===== config.mk =====
export PLATFORM = ihp-sg13g2
export DESIGN_NAME = m68k_bus_master
export DESIGN_NICKNAME = d
export VERILOG_FILES = /design/src/rtl/m68k_bus_master.sv
export SDC_FILE = /design/constraint.sdc
export NUM_CORES = 1
export LEC_CHECK = 0
export ABC_AREA = 1
export BUFFER_PORTS_ARGS = -buffer_cell sg13g2_buf_2
export CORE_MARGIN = 35
export CORE_UTILIZATION = 55
export CTS_CLUSTER_DIAMETER = 60
export DETAILED_ROUTE_END_ITERATION = 8
export PLACE_DENSITY = 0.86
export SETUP_SLACK_MARGIN = 0.5
export SLEW_MARGIN = 30
export SYNTH_ARGS = -nofsm -noshare
export SYNTH_HDL_FRONTEND = slang
export SYNTH_SLANG_ARGS = --single-unit

===== constraint.sdc =====
create_clock -name CLK -period 2.3 [get_ports CLK]
set_input_delay 0.46 -clock CLK [delete_from_list [all_inputs] [get_ports CLK]]
set_output_delay 0.46 -clock CLK [all_outputs]
set_load 0.01 [all_outputs]

===== src/rtl/m68k_bus_master.sv =====
// m68k_bus_master: single-transfer 68000-style asynchronous bus master with DTACK timeout
//   CLK, RST (sync, active-low)                 clock and reset
//   REQ, REQ_RW, REQ_ADDR, REQ_BE, REQ_WDATA    host request, sampled only while idle
//   BUSY, DONE, ERR, RDATA                      host status; ERR valid with DONE
//   ADDR_OUT, AS, UDS, LDS, RW                  bus address and active-low strobes
//   DATA_OUT, DATA_OE, DATA_IN                  bus data path
//   DTACK                                       asynchronous active-low acknowledge
module m68k_bus_master #(
    parameter int TIMEOUT_CYCLES = 255
) (
    input  logic        CLK,
    input  logic        RST,
    input  logic        REQ,
    input  logic        REQ_RW,
    input  logic [22:0] REQ_ADDR,
    input  logic [1:0]  REQ_BE,
    input  logic [15:0] REQ_WDATA,
    output logic        BUSY,
    output logic        DONE,
    output logic        ERR,
    output logic [15:0] RDATA,
    output logic [22:0] ADDR_OUT,
    output logic        AS,
    output logic        UDS,
    output logic        LDS,
    output logic        RW,
    output logic [15:0] DATA_OUT,
    output logic        DATA_OE,
    input  logic [15:0] DATA_IN,
    input  logic        DTACK
);
    localparam int TW = ($clog2(TIMEOUT_CYCLES + 1) > 8) ? $clog2(TIMEOUT_CYCLES + 1) : 8;
    localparam logic [TW-1:0] T_LAST = TW'(TIMEOUT_CYCLES - 1);
    localparam logic [2:0] S_IDLE = 3'd0, S_ADDR = 3'd1, S_DS = 3'd2, S_WAIT = 3'd3,
                           S_LATCH = 3'd4, S_END = 3'd5, S_RECOV = 3'd6;
    logic [2:0]    state_q, state_d;
    logic [TW-1:0] timer_q, timer_d, timer_inc;
    logic [1:0]    sync_q, be_q, be_d;
    logic          err_q, err_d, busy_q, busy_d, done_q, done_d, erro_q, erro_d;
    logic          as_q, as_d, uds_q, uds_d, lds_q, lds_d, rw_q, rw_d, oe_q, oe_d;
    logic [15:0]   rdata_q, rdata_d, dout_q, dout_d;
    logic [22:0]   addr_q, addr_d;
    logic          dtack_s;
    assign dtack_s   = sync_q[1];
    assign timer_inc = (timer_q == '1) ? timer_q : timer_q + 1'b1;
    always_comb begin
        state_d = state_q;
        timer_d = timer_q;
        be_d    = be_q;
        err_d   = err_q;
        busy_d  = busy_q;
        done_d  = 1'b0;
        erro_d  = 1'b0;
        as_d    = as_q;
        uds_d   = uds_q;
        lds_d   = lds_q;
        rw_d    = rw_q;
        oe_d    = oe_q;
        rdata_d = rdata_q;
        dout_d  = dout_q;
        addr_d  = addr_q;
        case (state_q)
            S_IDLE: if (REQ) begin
                if (REQ_BE == 2'b00) begin
                    // nothing to strobe: reject without touching the bus
                    done_d = 1'b1;
                    erro_d = 1'b1;
                end else begin
                    addr_d  = REQ_ADDR;
                    rw_d    = REQ_RW;
                    dout_d  = REQ_WDATA;
                    oe_d    = ~REQ_RW;
                    be_d    = REQ_BE;
                    busy_d  = 1'b1;
                    err_d   = 1'b0;
                    state_d = S_ADDR;
                end
            end
            S_ADDR: begin
                as_d = 1'b0;
                if (rw_q) {uds_d, lds_d} = ~be_q;
                state_d = S_DS;
            end
            S_DS: begin
                // writes delay the data strobes a cycle so data is stable first
                if (!rw_q) {uds_d, lds_d} = ~be_q;
                timer_d = '0;
                state_d = S_WAIT;
            end
            S_WAIT: begin
                if (!dtack_s) state_d = S_LATCH;
                else if (timer_q == T_LAST) begin
                    err_d   = 1'b1;
                    state_d = S_END;
                end else timer_d = timer_inc;
            end
            S_LATCH: begin
                if (rw_q) rdata_d = DATA_IN;
                state_d = S_END;
            end
            S_END: begin
                {as_d, uds_d, lds_d} = 3'b111;
                timer_d = '0;
                oe_d    = 1'b0;
                rw_d    = 1'b1;
                state_d = S_RECOV;
            end
            S_RECOV: begin
                // wait for the slave to release DTACK, bounded by the same timeout
                if (dtack_s || timer_q == T_LAST) begin
                    done_d  = 1'b1;
                    erro_d  = err_q | ~dtack_s;
                    busy_d  = 1'b0;
                    state_d = S_IDLE;
                end else timer_d = timer_inc;
            end
            default: state_d = S_IDLE;
        endcase
    end
    always_ff @(posedge CLK) begin
        if (!RST) begin
            state_q <= S_IDLE;
            timer_q <= '0;
            sync_q  <= 2'b11;
            be_q    <= 2'b00;
            err_q   <= 1'b0;
            busy_q  <= 1'b0;
            done_q  <= 1'b0;
            erro_q  <= 1'b0;
            as_q    <= 1'b1;
            uds_q   <= 1'b1;
            lds_q   <= 1'b1;
            rw_q    <= 1'b1;
            oe_q    <= 1'b0;
            rdata_q <= '0;
            dout_q  <= '0;
            addr_q  <= '0;
        end else begin
            state_q <= state_d;
            timer_q <= timer_d;
            sync_q  <= {sync_q[0], DTACK};
            be_q    <= be_d;
            err_q   <= err_d;
            busy_q  <= busy_d;
            done_q  <= done_d;
            erro_q  <= erro_d;
            as_q    <= as_d;
            uds_q   <= uds_d;
            lds_q   <= lds_d;
            rw_q    <= rw_d;
            oe_q    <= oe_d;
            rdata_q <= rdata_d;
            dout_q  <= dout_d;
            addr_q  <= addr_d;
        end
    end
    assign BUSY     = busy_q;
    assign DONE     = done_q;
    assign ERR      = erro_q;
    assign RDATA    = rdata_q;
    assign ADDR_OUT = addr_q;
    assign AS       = as_q;
    assign UDS      = uds_q;
    assign LDS      = lds_q;
    assign RW       = rw_q;
    assign DATA_OUT = dout_q;
    assign DATA_OE  = oe_q;
endmodule


==> results of run 1 <==
==> registers in the layout (all words and copies together), names as in the netlist, 2 cells and up <==
name	count
sync_q	2
RDATA	16
DATA_OUT	16
be_q	2
timer_q	8
state_q	3
ADDR_OUT	23
==> cell usage after synthesis, drive strengths merged (2+ instances only) <==
cell | number | area share, %
dfrbpq | 79 | 58
inv | 79 | 6.6
a21oi | 72 | 9.9
o21ai | 60 | 8.2
nand2 | 45 | 5.0
nor2 | 27 | 3.2
buf | 22 | 3.1
nand3 | 19 | 2.6
nor3 | 9 | 1.3
nand2b | 5 | 0.68
nor2b | 3 | 0.46
and2 | 2 | 0.27
==> worst max-delay path, cell delays in order, from the launching register on <==
cell and delay [ns]:
dfrbpq_1 0.26, nor3_2 0.18, and2_1 0.20, buf_1 0.16, buf_1 0.13, buf_1 0.16, o21ai_1 0.08, a21oi_1 0.09
==> per-layer routing <==
| layer | share of wire (%) | track usage [%] |
|---|---|---|
| Metal2 | 54 | 16.3 |
| Metal3 | 45 | 10.6 |
| Metal4 | 1.9 | 0 |
| Metal5 | 0 | 0 |
==> power by group through the flow <==
stage | sequential (mW) | combinational, mW | clock (mW)
after floorplan | 2.13 | 0.236 | 0
after global placement | 2.11 | 0.437 | 0
after detailed placement | 2.12 | 0.450 | 0
after CTS | 2.10 | 0.453 | 0.881
after global routing | 2.11 | 0.510 | 0.930
final | 2.10 | 0.455 | 0.859
==> cells in the final DEF (no fill, tap or decap), drive strengths merged, types with 3 or more instances in the layout <==
master / instances
buf: 174
inv: 80
dfrbpq: 79
tiehi: 79
a21oi: 72
o21ai: 60
nand2: 45
nor2: 27
nand3: 19
nor3: 9
nand2b: 5
nor2b: 3
==> layout make-up <==
class	instances	area (µm²)	share of cell area (%)
Sequential cell	79	3870	44.1
Multi-Input combinational cell	245	2140	24.3
Timing Repair Buffer	157	1360	15.5
Tie cell	79	573	6.53
Inverter	79	439	5.00
Clock buffer	17	392	4.46
Clock inverter	1	5.44	0.0620
==> final timing paths <==
kind | from | to | slack [ns] | cells past startpoint
max | state_q[1]$_SDFFE_PN0P_ | ADDR_OUT[3]$_SDFFE_PN0P_ | 0.90 | 7
min | sync_q[0]$_SDFF_PN1_ | sync_q[1]$_SDFF_PN1_ | 0.28 | 1
min reg2reg | sync_q[0]$_SDFF_PN1_ | sync_q[1]$_SDFF_PN1_ | 0.28 | 1
max reg2reg | state_q[1]$_SDFFE_PN0P_ | ADDR_OUT[3]$_SDFFE_PN0P_ | 0.90 | 7
==> cells by family after synthesis <==
| group | synth area share (%) |
|---|---|
| other cells | 0.109 |
| simple gates | 13.9 |
| compound gates | 18.2 |
| flops | 58.1 |
| buf+inv | 9.67 |
==> results.ini, run 1 <==
[flow_run]
cap_violations=0

[clocking]
ctsResizeCount=0
holdBufCountCts=0
cts_sinks=79
cts_tree=built
clk_latency_ns=0.33
cts_setup_buffers=0
clock-root-buffer=buf_4
htree_levels=4
clk_transition_reported_paths_ns=0.03
cts_buffers=17
clock_path_buffers=2

[logic_synthesis]
yosysUniqueCellTypes=26
syn-cell-area_um2=6660
post_synth.cell_area_avg_um2=15.6
netlist_instances=426
synth.yosys.seq_area_share_pct=58.1
synth-seq-cells=79
ys.flop_type=dfrbpq_1
synth-warning-count=1

[die]
die-area_um2=32400
die_y_um=180
row_count=28
core-area_um2=11600
initial_core_util_pct=57.2
fp.dieW_um=180
taps=0
ios=125

[layout]
nets=720
fin_util_pct=75.5
syn2layout_area_growth_pct=31.9
drive_above_1_share_pct=23.3
fillers=526
antennaDiodeCount=0
fin_area_um2=8780
stdcell_count=657

[grt]
grt_max_degree=17
grt_pass1_vias=3427
grt_pass1_wl_um=24000
grt-ovfl-total=0
antenna_found_initial=0
grtUsageTotal_pct=6.59

[route]
ant_nets=0
drcViolationCount=0
dr_wl_metal4_um=300
vias=3331
routed_wl_um=16000
firstDrtPassIters=4
dr_wl_metal3_um=7110
viasPerCell=5.07
wl_per_cell_um=24.3
drt-metal2-wl_um=8560
drt_iter0_drc=238

[hold_path]
min_path_type=flop to flop

[sta]
layout_min_cycle_time_ns=1.40
setup_tns_ns=0
drv_fanout=1
rsz0062_at_grt=false
worst_slack_ns=0.900
fmax_ghz=0.714
worst_pin_slew_ns=0.330
finalClockSkew_ns=0.00423
timing.final.crit_share_pct=60.9
slew_headroom_pct=86.9
finalHoldViolations=0
setup_viol=0
final_max_slew_viol_count=0
holdWs_ns=0.280

[power_and_ir_drop]
p_sw_uw=665
finalPower_mw=3.41
vdd_ir_drop_max_mv=5.82
clkPwrFrac_pct=25.2
pwr-share-comb_pct=13.3
p_leak_nw=231
seqPwrFrac_pct=61.5
p_int_mw=2.75
switching_share_pct=19.5
p_per_area_nw_per_um2=388

[placement]
placedCellCount=639
place_ws_ns=0.703
dpl.hpwl_um=13400
place.gp.congestion=0.555
dpl_cell_area_um2=8380
portBuffers=124

[status]
status=finished with violations
violations=fanout limit

[worst_setup_path]
worstPathArrival_ns=1.60
cp-start-kind=flop
cp-end-kind=flop
required_ns=2.50
crit_fanout=8
criticalPathCategory=flop to flop

Note: power is estimated with default switching activity, not from simulation.
==> inputs of run 2 (changes only) <==
--- a/config.mk
+++ b/config.mk
@@ -8,10 +8,10 @@
 export ABC_AREA = 1
 export BUFFER_PORTS_ARGS = -buffer_cell sg13g2_buf_2
 export CORE_MARGIN = 35
-export CORE_UTILIZATION = 55
+export CORE_UTILIZATION = 47
 export CTS_CLUSTER_DIAMETER = 60
 export DETAILED_ROUTE_END_ITERATION = 8
-export PLACE_DENSITY = 0.86
+export PLACE_DENSITY = 0.78
 export SETUP_SLACK_MARGIN = 0.5
 export SLEW_MARGIN = 30
 export SYNTH_ARGS = -nofsm -noshare
==> constraint.sdc (replaced) <==
create_clock -name CLK -period 1.1 [get_ports CLK]
set_input_delay 0.22 -clock CLK [delete_from_list [all_inputs] [get_ports CLK]]
set_output_delay 0.22 -clock CLK [all_outputs]
set_load 0.01 [all_outputs]
==> run 2 against run 1 <==
Compared with the run above:
- the run ends with fanout limit, setup timing unresolved
- power up 150%
- sequential share of layout area down 8.9 points
- design area up 28%
==> results.ini, run 2 (same netlist as run 1, synthesis figures left out) <==
[placement]
place.gp.congestion=0.563  ; +1.3%
portBuffers=124  ; unchanged
place_ws_ns=-0.116  ; -0.818 ns
dpl.hpwl_um=13800  ; +3.2%

[layout]
drive_above_1_share_pct=34.9  ; +12 points
antennaDiodeCount=0  ; unchanged
final_cell_mix=buf_1, buf_2, tiehi
largest_reg_flops=23  ; unchanged
syn2layout_area_growth_pct=68.2
fillers=452  ; -14%
nets=849  ; +18%
final_common_cell=buf_1

[clocking]
clock_path_buffers=2  ; unchanged
cts_sinks=79  ; unchanged
cts_buffers=17  ; unchanged
clk_transition_reported_paths_ns=0.04  ; about the same
clk_latency_ns=0.33  ; about the same
htree_levels=4  ; unchanged
cts_tree=built
clock-root-buffer=buf_4

[die]
die_y_um=189  ; +5.0%
initial_core_util_pct=49.5  ; -7.7 points
ios=125  ; unchanged
taps=0  ; unchanged
fp.dieW_um=189  ; +5.0%
core-area_um2=13400  ; +16%
row_count=30  ; +7.1%
die-area_um2=35700  ; +10%

[status]
violations=fanout limit, setup timing
status=finished with violations

[grt]
antenna_found_initial=0  ; unchanged
grt-ovfl-total=0  ; unchanged
grt_max_degree=17  ; unchanged
grt_pass1_vias=3804  ; +11%
grt_pass1_wl_um=27600  ; +15%
grtUsageTotal_pct=6.84  ; +0.25 points

[worst_setup_path]
worst_r2r_path_depth=11  ; +4
r2r_end=timer_q[5]$_SDFFE_PN0P_
worstPathArrival_ns=1.40  ; -0.20 ns
cp-end-kind=flop
startpoint=state_q[0]$_SDFFE_PN0P_
max_stage_delay_ns=0.24  ; -0.02 ns
criticalPathCategory=flop to flop
cp-endpoint=timer_q[5]$_SDFFE_PN0P_
path_delay_family=simple AND/OR/NAND/NOR gates
required_ns=1.32  ; -1.18 ns
crit_fanout=6  ; -2
r2r_start=state_q[0]$_SDFFE_PN0P_
cpMaxStageDelayCell=dfrbpq_2
cp.depth=11  ; +4
cp-start-kind=flop
rrSetupSlack_ns=-0.08  ; -0.98 ns
path_buf_inv=4  ; +1
crit_chain=inv_4 -> nor2_2 -> nand2_2 -> inv_2 -> nor2_2 -> inv_2 -> a21oi_2 -> buf_1 -> nor3_2 -> nor2_1 -> nor2_1

[sta]
finalHoldViolations=0  ; unchanged
worst_pin_slew_ns=0.198  ; -0.131 ns
rsz0062_at_grt=true
worst_slack_ns=-0.0831  ; -0.983 ns
timing.final.crit_share_pct=108  ; +47 points
finalClockSkew_ns=0.00659  ; +0.00237 ns
slew_headroom_pct=92.1  ; +5.2 points
final_max_slew_viol_count=0  ; unchanged
drv_fanout=1  ; unchanged
layout_min_cycle_time_ns=1.18  ; -0.217 ns
holdWs_ns=0.0494  ; -0.230 ns
fmax_ghz=0.845  ; +18%
setup_viol=25  ; +25

[route]
viasPerCell=5.44  ; +7.3%
ant_nets=0  ; unchanged
drcViolationCount=0  ; unchanged
vias=4353  ; +31%
drt_iter0_drc=382  ; +61%
firstDrtPassIters=4  ; unchanged
routed_wl_um=22300  ; +40%
wl_per_cell_um=27.9  ; +15%

[flow_run]
cap_violations=0  ; unchanged

[power_and_ir_drop]
vdd_ir_drop_max_mv=14.9  ; +160%
p_leak_nw=262  ; +14%
p_per_area_nw_per_um2=755  ; +94%

[hold_path]
min_path_type=primary input to flop

-- run 2: how the worst min path moves through the flow --
stage | endpoint | depth (start not counted) | start
global route | sync_q[0]$_SDFF_PN1_ | 2 | DTACK
detailed placement | sync_q[1]$_SDFF_PN1_ | 1 | sync_q[0]$_SDFF_PN1_
finish | sync_q[0]$_SDFF_PN1_ | 2 | DTACK
global placement | sync_q[1]$_SDFF_PN1_ | 1 | sync_q[0]$_SDFF_PN1_
floorplan | sync_q[1]$_SDFF_PN1_ | 1 | sync_q[0]$_SDFF_PN1_
CTS | ADDR_OUT[16]$_SDFFE_PN0P_ | 3 | REQ_ADDR[16]
-- run 2: area by class of cell --
cell class / instances / area [µm²] / share of cell area (%)
sequential: 79 / 3940 / 35.2
inverter: 79 / 457 / 4.08
clock inverter: 1 / 5.44 / 0.0486
multi-input combinational: 245 / 2300 / 20.6
clock buffer: 31 / 494 / 4.41
timing repair buffer: 286 / 3420 / 30.6
tie: 79 / 573 / 5.12
-- run 2: routing by layer --
metal	GRT usage (%)	vias up	wire length, µm
Metal5	0	-	0
Metal4	0.120	0	2000
Metal3	9.41	268	7850
Metal2	18.8	1997	12500
Metal1	-	2088	-
-- run 2: timing repair --
item | in CTS | in global routing
hold buffers | 0 | 0
pin swaps | 21 | 17
endpoints found under the setup margin | 140 | 140
gates resized for setup | 85 | 74
setup buffers | 69 | 40
-- run 2: per-stage QoR --
stage / utilization [%] / area (µm²) / std cells / total power, mW / TNS (ns)
finish: 83.3 / 11200 / 800 / 8.46 / -0.772
global placement: 64.7 / 8700 / 658 / 5.44 / 0
CTS: 76.8 / 10300 / 760 / 7.95 / 0
floorplan: - / 7460 / 504 / 5.04 / 0
detailed placement: 64.8 / 8710 / 659 / 5.48 / -0.498
global route: 83.3 / 11200 / 800 / 8.72 / -3.16
-- run 2: report_power, final --
part | switching (mW) | internal (mW) | total [mW]
registers | 0.162 | 4.30 | 4.46
clock network | 0.859 | 1.24 | 2.10
logic | 0.828 | 1.07 | 1.90
==> inputs of run 3 (changes only) <==
--- a/config.mk
+++ b/config.mk
@@ -7,11 +7,14 @@
 export LEC_CHECK = 0
 export ABC_AREA = 1
 export BUFFER_PORTS_ARGS = -buffer_cell sg13g2_buf_2
+export CELL_PAD_IN_SITES_DETAIL_PLACEMENT = 1
+export CELL_PAD_IN_SITES_GLOBAL_PLACEMENT = 2
 export CORE_MARGIN = 35
-export CORE_UTILIZATION = 47
+export CORE_UTILIZATION = 29
+export CTS_BUF_LIST = sg13g2_buf_16
 export CTS_CLUSTER_DIAMETER = 60
 export DETAILED_ROUTE_END_ITERATION = 8
-export PLACE_DENSITY = 0.78
+export PLACE_DENSITY_LB_ADDON = 0.1
 export SETUP_SLACK_MARGIN = 0.5
 export SLEW_MARGIN = 30
 export SYNTH_ARGS = -nofsm -noshare
==> run 3 against run 2 <==
Compared with the run above:
- flip-flop and latch count did not move
- first-iteration DRC count down 69%
- maximum frequency increased by 10%
- largest power group unchanged
- die area increased by 37%
- critical path type unchanged
- largest cell class unchanged
- the run ends with fanout limit unresolved
==> results.ini, run 3 (same netlist as run 1, synthesis figures left out) <==
[worst_setup_path]
startpoint=state_q[1]$_SDFFE_PN0P_
crit_chain=buf_1 -> inv_1 -> nor3_2 -> nor2_2 -> inv_2 -> a21oi_2 -> buf_2 -> nor3_1 -> nor2_1 -> nor2_1
cp-end-kind=flop
path_buf_inv=4  ; unchanged
crit_fanout=6  ; unchanged
path_delay_family=simple AND/OR/NAND/NOR gates
required_ns=1.20  ; -0.12 ns
cp-start-kind=flop
r2r_start=state_q[1]$_SDFFE_PN0P_
cp_common_cell=nor2_1
worstPathArrival_ns=1.17  ; -0.23 ns
criticalPathCategory=flop to flop
cpMaxStageDelayCell=dfrbpq_2
max_stage_delay_ns=0.22  ; -0.02 ns

[clocking]
cts_sinks=79  ; unchanged
cts_tree=built
clk_transition_reported_paths_ns=0.03  ; about the same
clock-root-buffer=buf_16
htree_levels=4  ; unchanged
clock_path_buffers=2  ; unchanged
clk_latency_ns=0.22  ; -0.11 ns
cts_buffers=17  ; unchanged

[layout]
fin_area_um2=11800  ; +5.4%
area.sequential_um2=3950  ; +0.14%
drive_above_1_share_pct=36.1  ; +1.2 points
fillers=1545  ; +240%
largest_reg_flops=23  ; unchanged
syn2layout_area_growth_pct=77.3
antennaDiodeCount=0  ; unchanged
final_common_cell=buf_1
multi_input_area_um2=2330  ; +1.1%
nets=857  ; +0.94%
fin_util_pct=53.0  ; -30 points
final_cell_mix=buf_1, buf_2, inv_1
stdcell_count=807  ; +0.88%

[die]
die-area_um2=49100  ; +37%
initial_core_util_pct=29.9  ; -20 points
row_count=39  ; +30%
fp.dieW_um=222  ; +17%
die_y_um=222  ; +17%
taps=0  ; unchanged
core-area_um2=22300  ; +66%
ios=125  ; unchanged

[placement]
dpl_cell_area_um2=8850  ; +1.6%
dpl.hpwl_um=14900  ; +8.0%
portBuffers=124  ; unchanged
place.gp.congestion=0.556  ; -1.2%
placedCellCount=671  ; +1.8%

[route]
firstDrtPassIters=4  ; unchanged
routed_wl_um=20200  ; -9.6%
drcViolationCount=0  ; unchanged
vias=3875  ; -11%
drt_iter0_drc=120  ; -69%
ant_nets=0  ; unchanged
drt-metal2-wl_um=11500  ; -7.6%
viasPerCell=4.80  ; -12%
dr_wl_metal3_um=8490  ; +8.2%
dr_wl_metal4_um=154  ; -92%
wl_per_cell_um=25.0  ; -10%

[flow_run]
cap_violations=0  ; unchanged

[power_and_ir_drop]
vdd_ir_drop_max_mv=11.6  ; -22%
p_leak_nw=684  ; +160%
p_per_area_nw_per_um2=815  ; +7.9%

[grt]
grtUsageTotal_pct=5.27  ; -1.6 points
grt_pass1_vias=4000  ; +5.2%
grt_pass1_wl_um=28400  ; +2.8%
grt-ovfl-total=0  ; unchanged
grt_max_degree=17  ; unchanged
antenna_found_initial=0  ; unchanged

[sta]
setup_viol=0  ; -100%
timing.final.crit_share_pct=97.4  ; -10 points
worst_pin_slew_ns=0.224  ; +0.0260 ns
final_max_slew_viol_count=0  ; unchanged
holdWs_ns=0.168  ; +0.119 ns
rsz0062_at_grt=true
finalHoldViolations=0  ; unchanged
finalClockSkew_ns=0.00354  ; -0.00306 ns
drv_fanout=1  ; unchanged
layout_min_cycle_time_ns=1.07  ; -0.112 ns
slew_headroom_pct=91.1  ; -1.0 points
fmax_ghz=0.933  ; +10%
setup_tns_ns=0  ; +0.772 ns

[status]
status=finished with violations
violations=fanout limit

[hold_path]
min_path_type=primary input to flop
hold_start=DTACK

-- run 3: changes by cell type in the layout (fill, tap and decap cells not counted), sizes merged --
cell  delta
buf      -6
inv     +13
-- run 3: area by class of cell --
class                           instances  area share [%]
Tie cell                               79            4.86
Clock buffer                           17            6.53
Clock inverter                         14           0.646
Timing Repair Buffer                  294            30.9
Multi-Input combinational cell        245            19.7
Inverter                               79            3.84
Sequential cell                        79            33.4
-- run 3: power by group --
group	total, mW	internal [mW]	switching, mW
Sequential	4.46	4.31	0.147
Combinational	1.89	1.12	0.774
Clock	3.27	2.27	1.00
Total	9.62	7.70	1.92
-- run 3: stage by stage --
| stage | setup WS (ns) | power, mW |
|---|---|---|
| CTS | 0.0727 | 9.38 |
| global placement | 0.0326 | 5.51 |
| detailed placement | -0.157 | 5.54 |
| global route | -0.0480 | 10.0 |
| finish | 0.0287 | 9.62 |
| floorplan | 0.179 | 5.04 |
-- run 3: repair_timing --
| item | CTS | global route |
|---|---|---|
| gates resized for setup | 104 | 69 |
| cloned | 0 | 0 |
| hold buffers | 0 | 0 |
| pin swaps | 19 | 24 |
| endpoints found under the setup margin | 140 | 140 |
| setup buffers | 64 | 41 |
-- run 3: worst paths after layout --
check | cells after the start | slack (ns) | end
max | 10 | 0.03 | timer_q[3]$_SDFFE_PN0P_
min | 2 | 0.17 | sync_q[0]$_SDFF_PN1_
max reg2reg | 10 | 0.03 | timer_q[3]$_SDFFE_PN0P_
min reg2reg | 1 | 0.27 | sync_q[1]$_SDFF_PN1_
-- run 3: metal layers --
layer	track usage (%)	share of wire, %	up-vias
Metal5	0	0	-
Metal4	0	0.76	0
Metal3	8.50	42	35
Metal2	13.1	57	1734
Metal1	-	-	2106
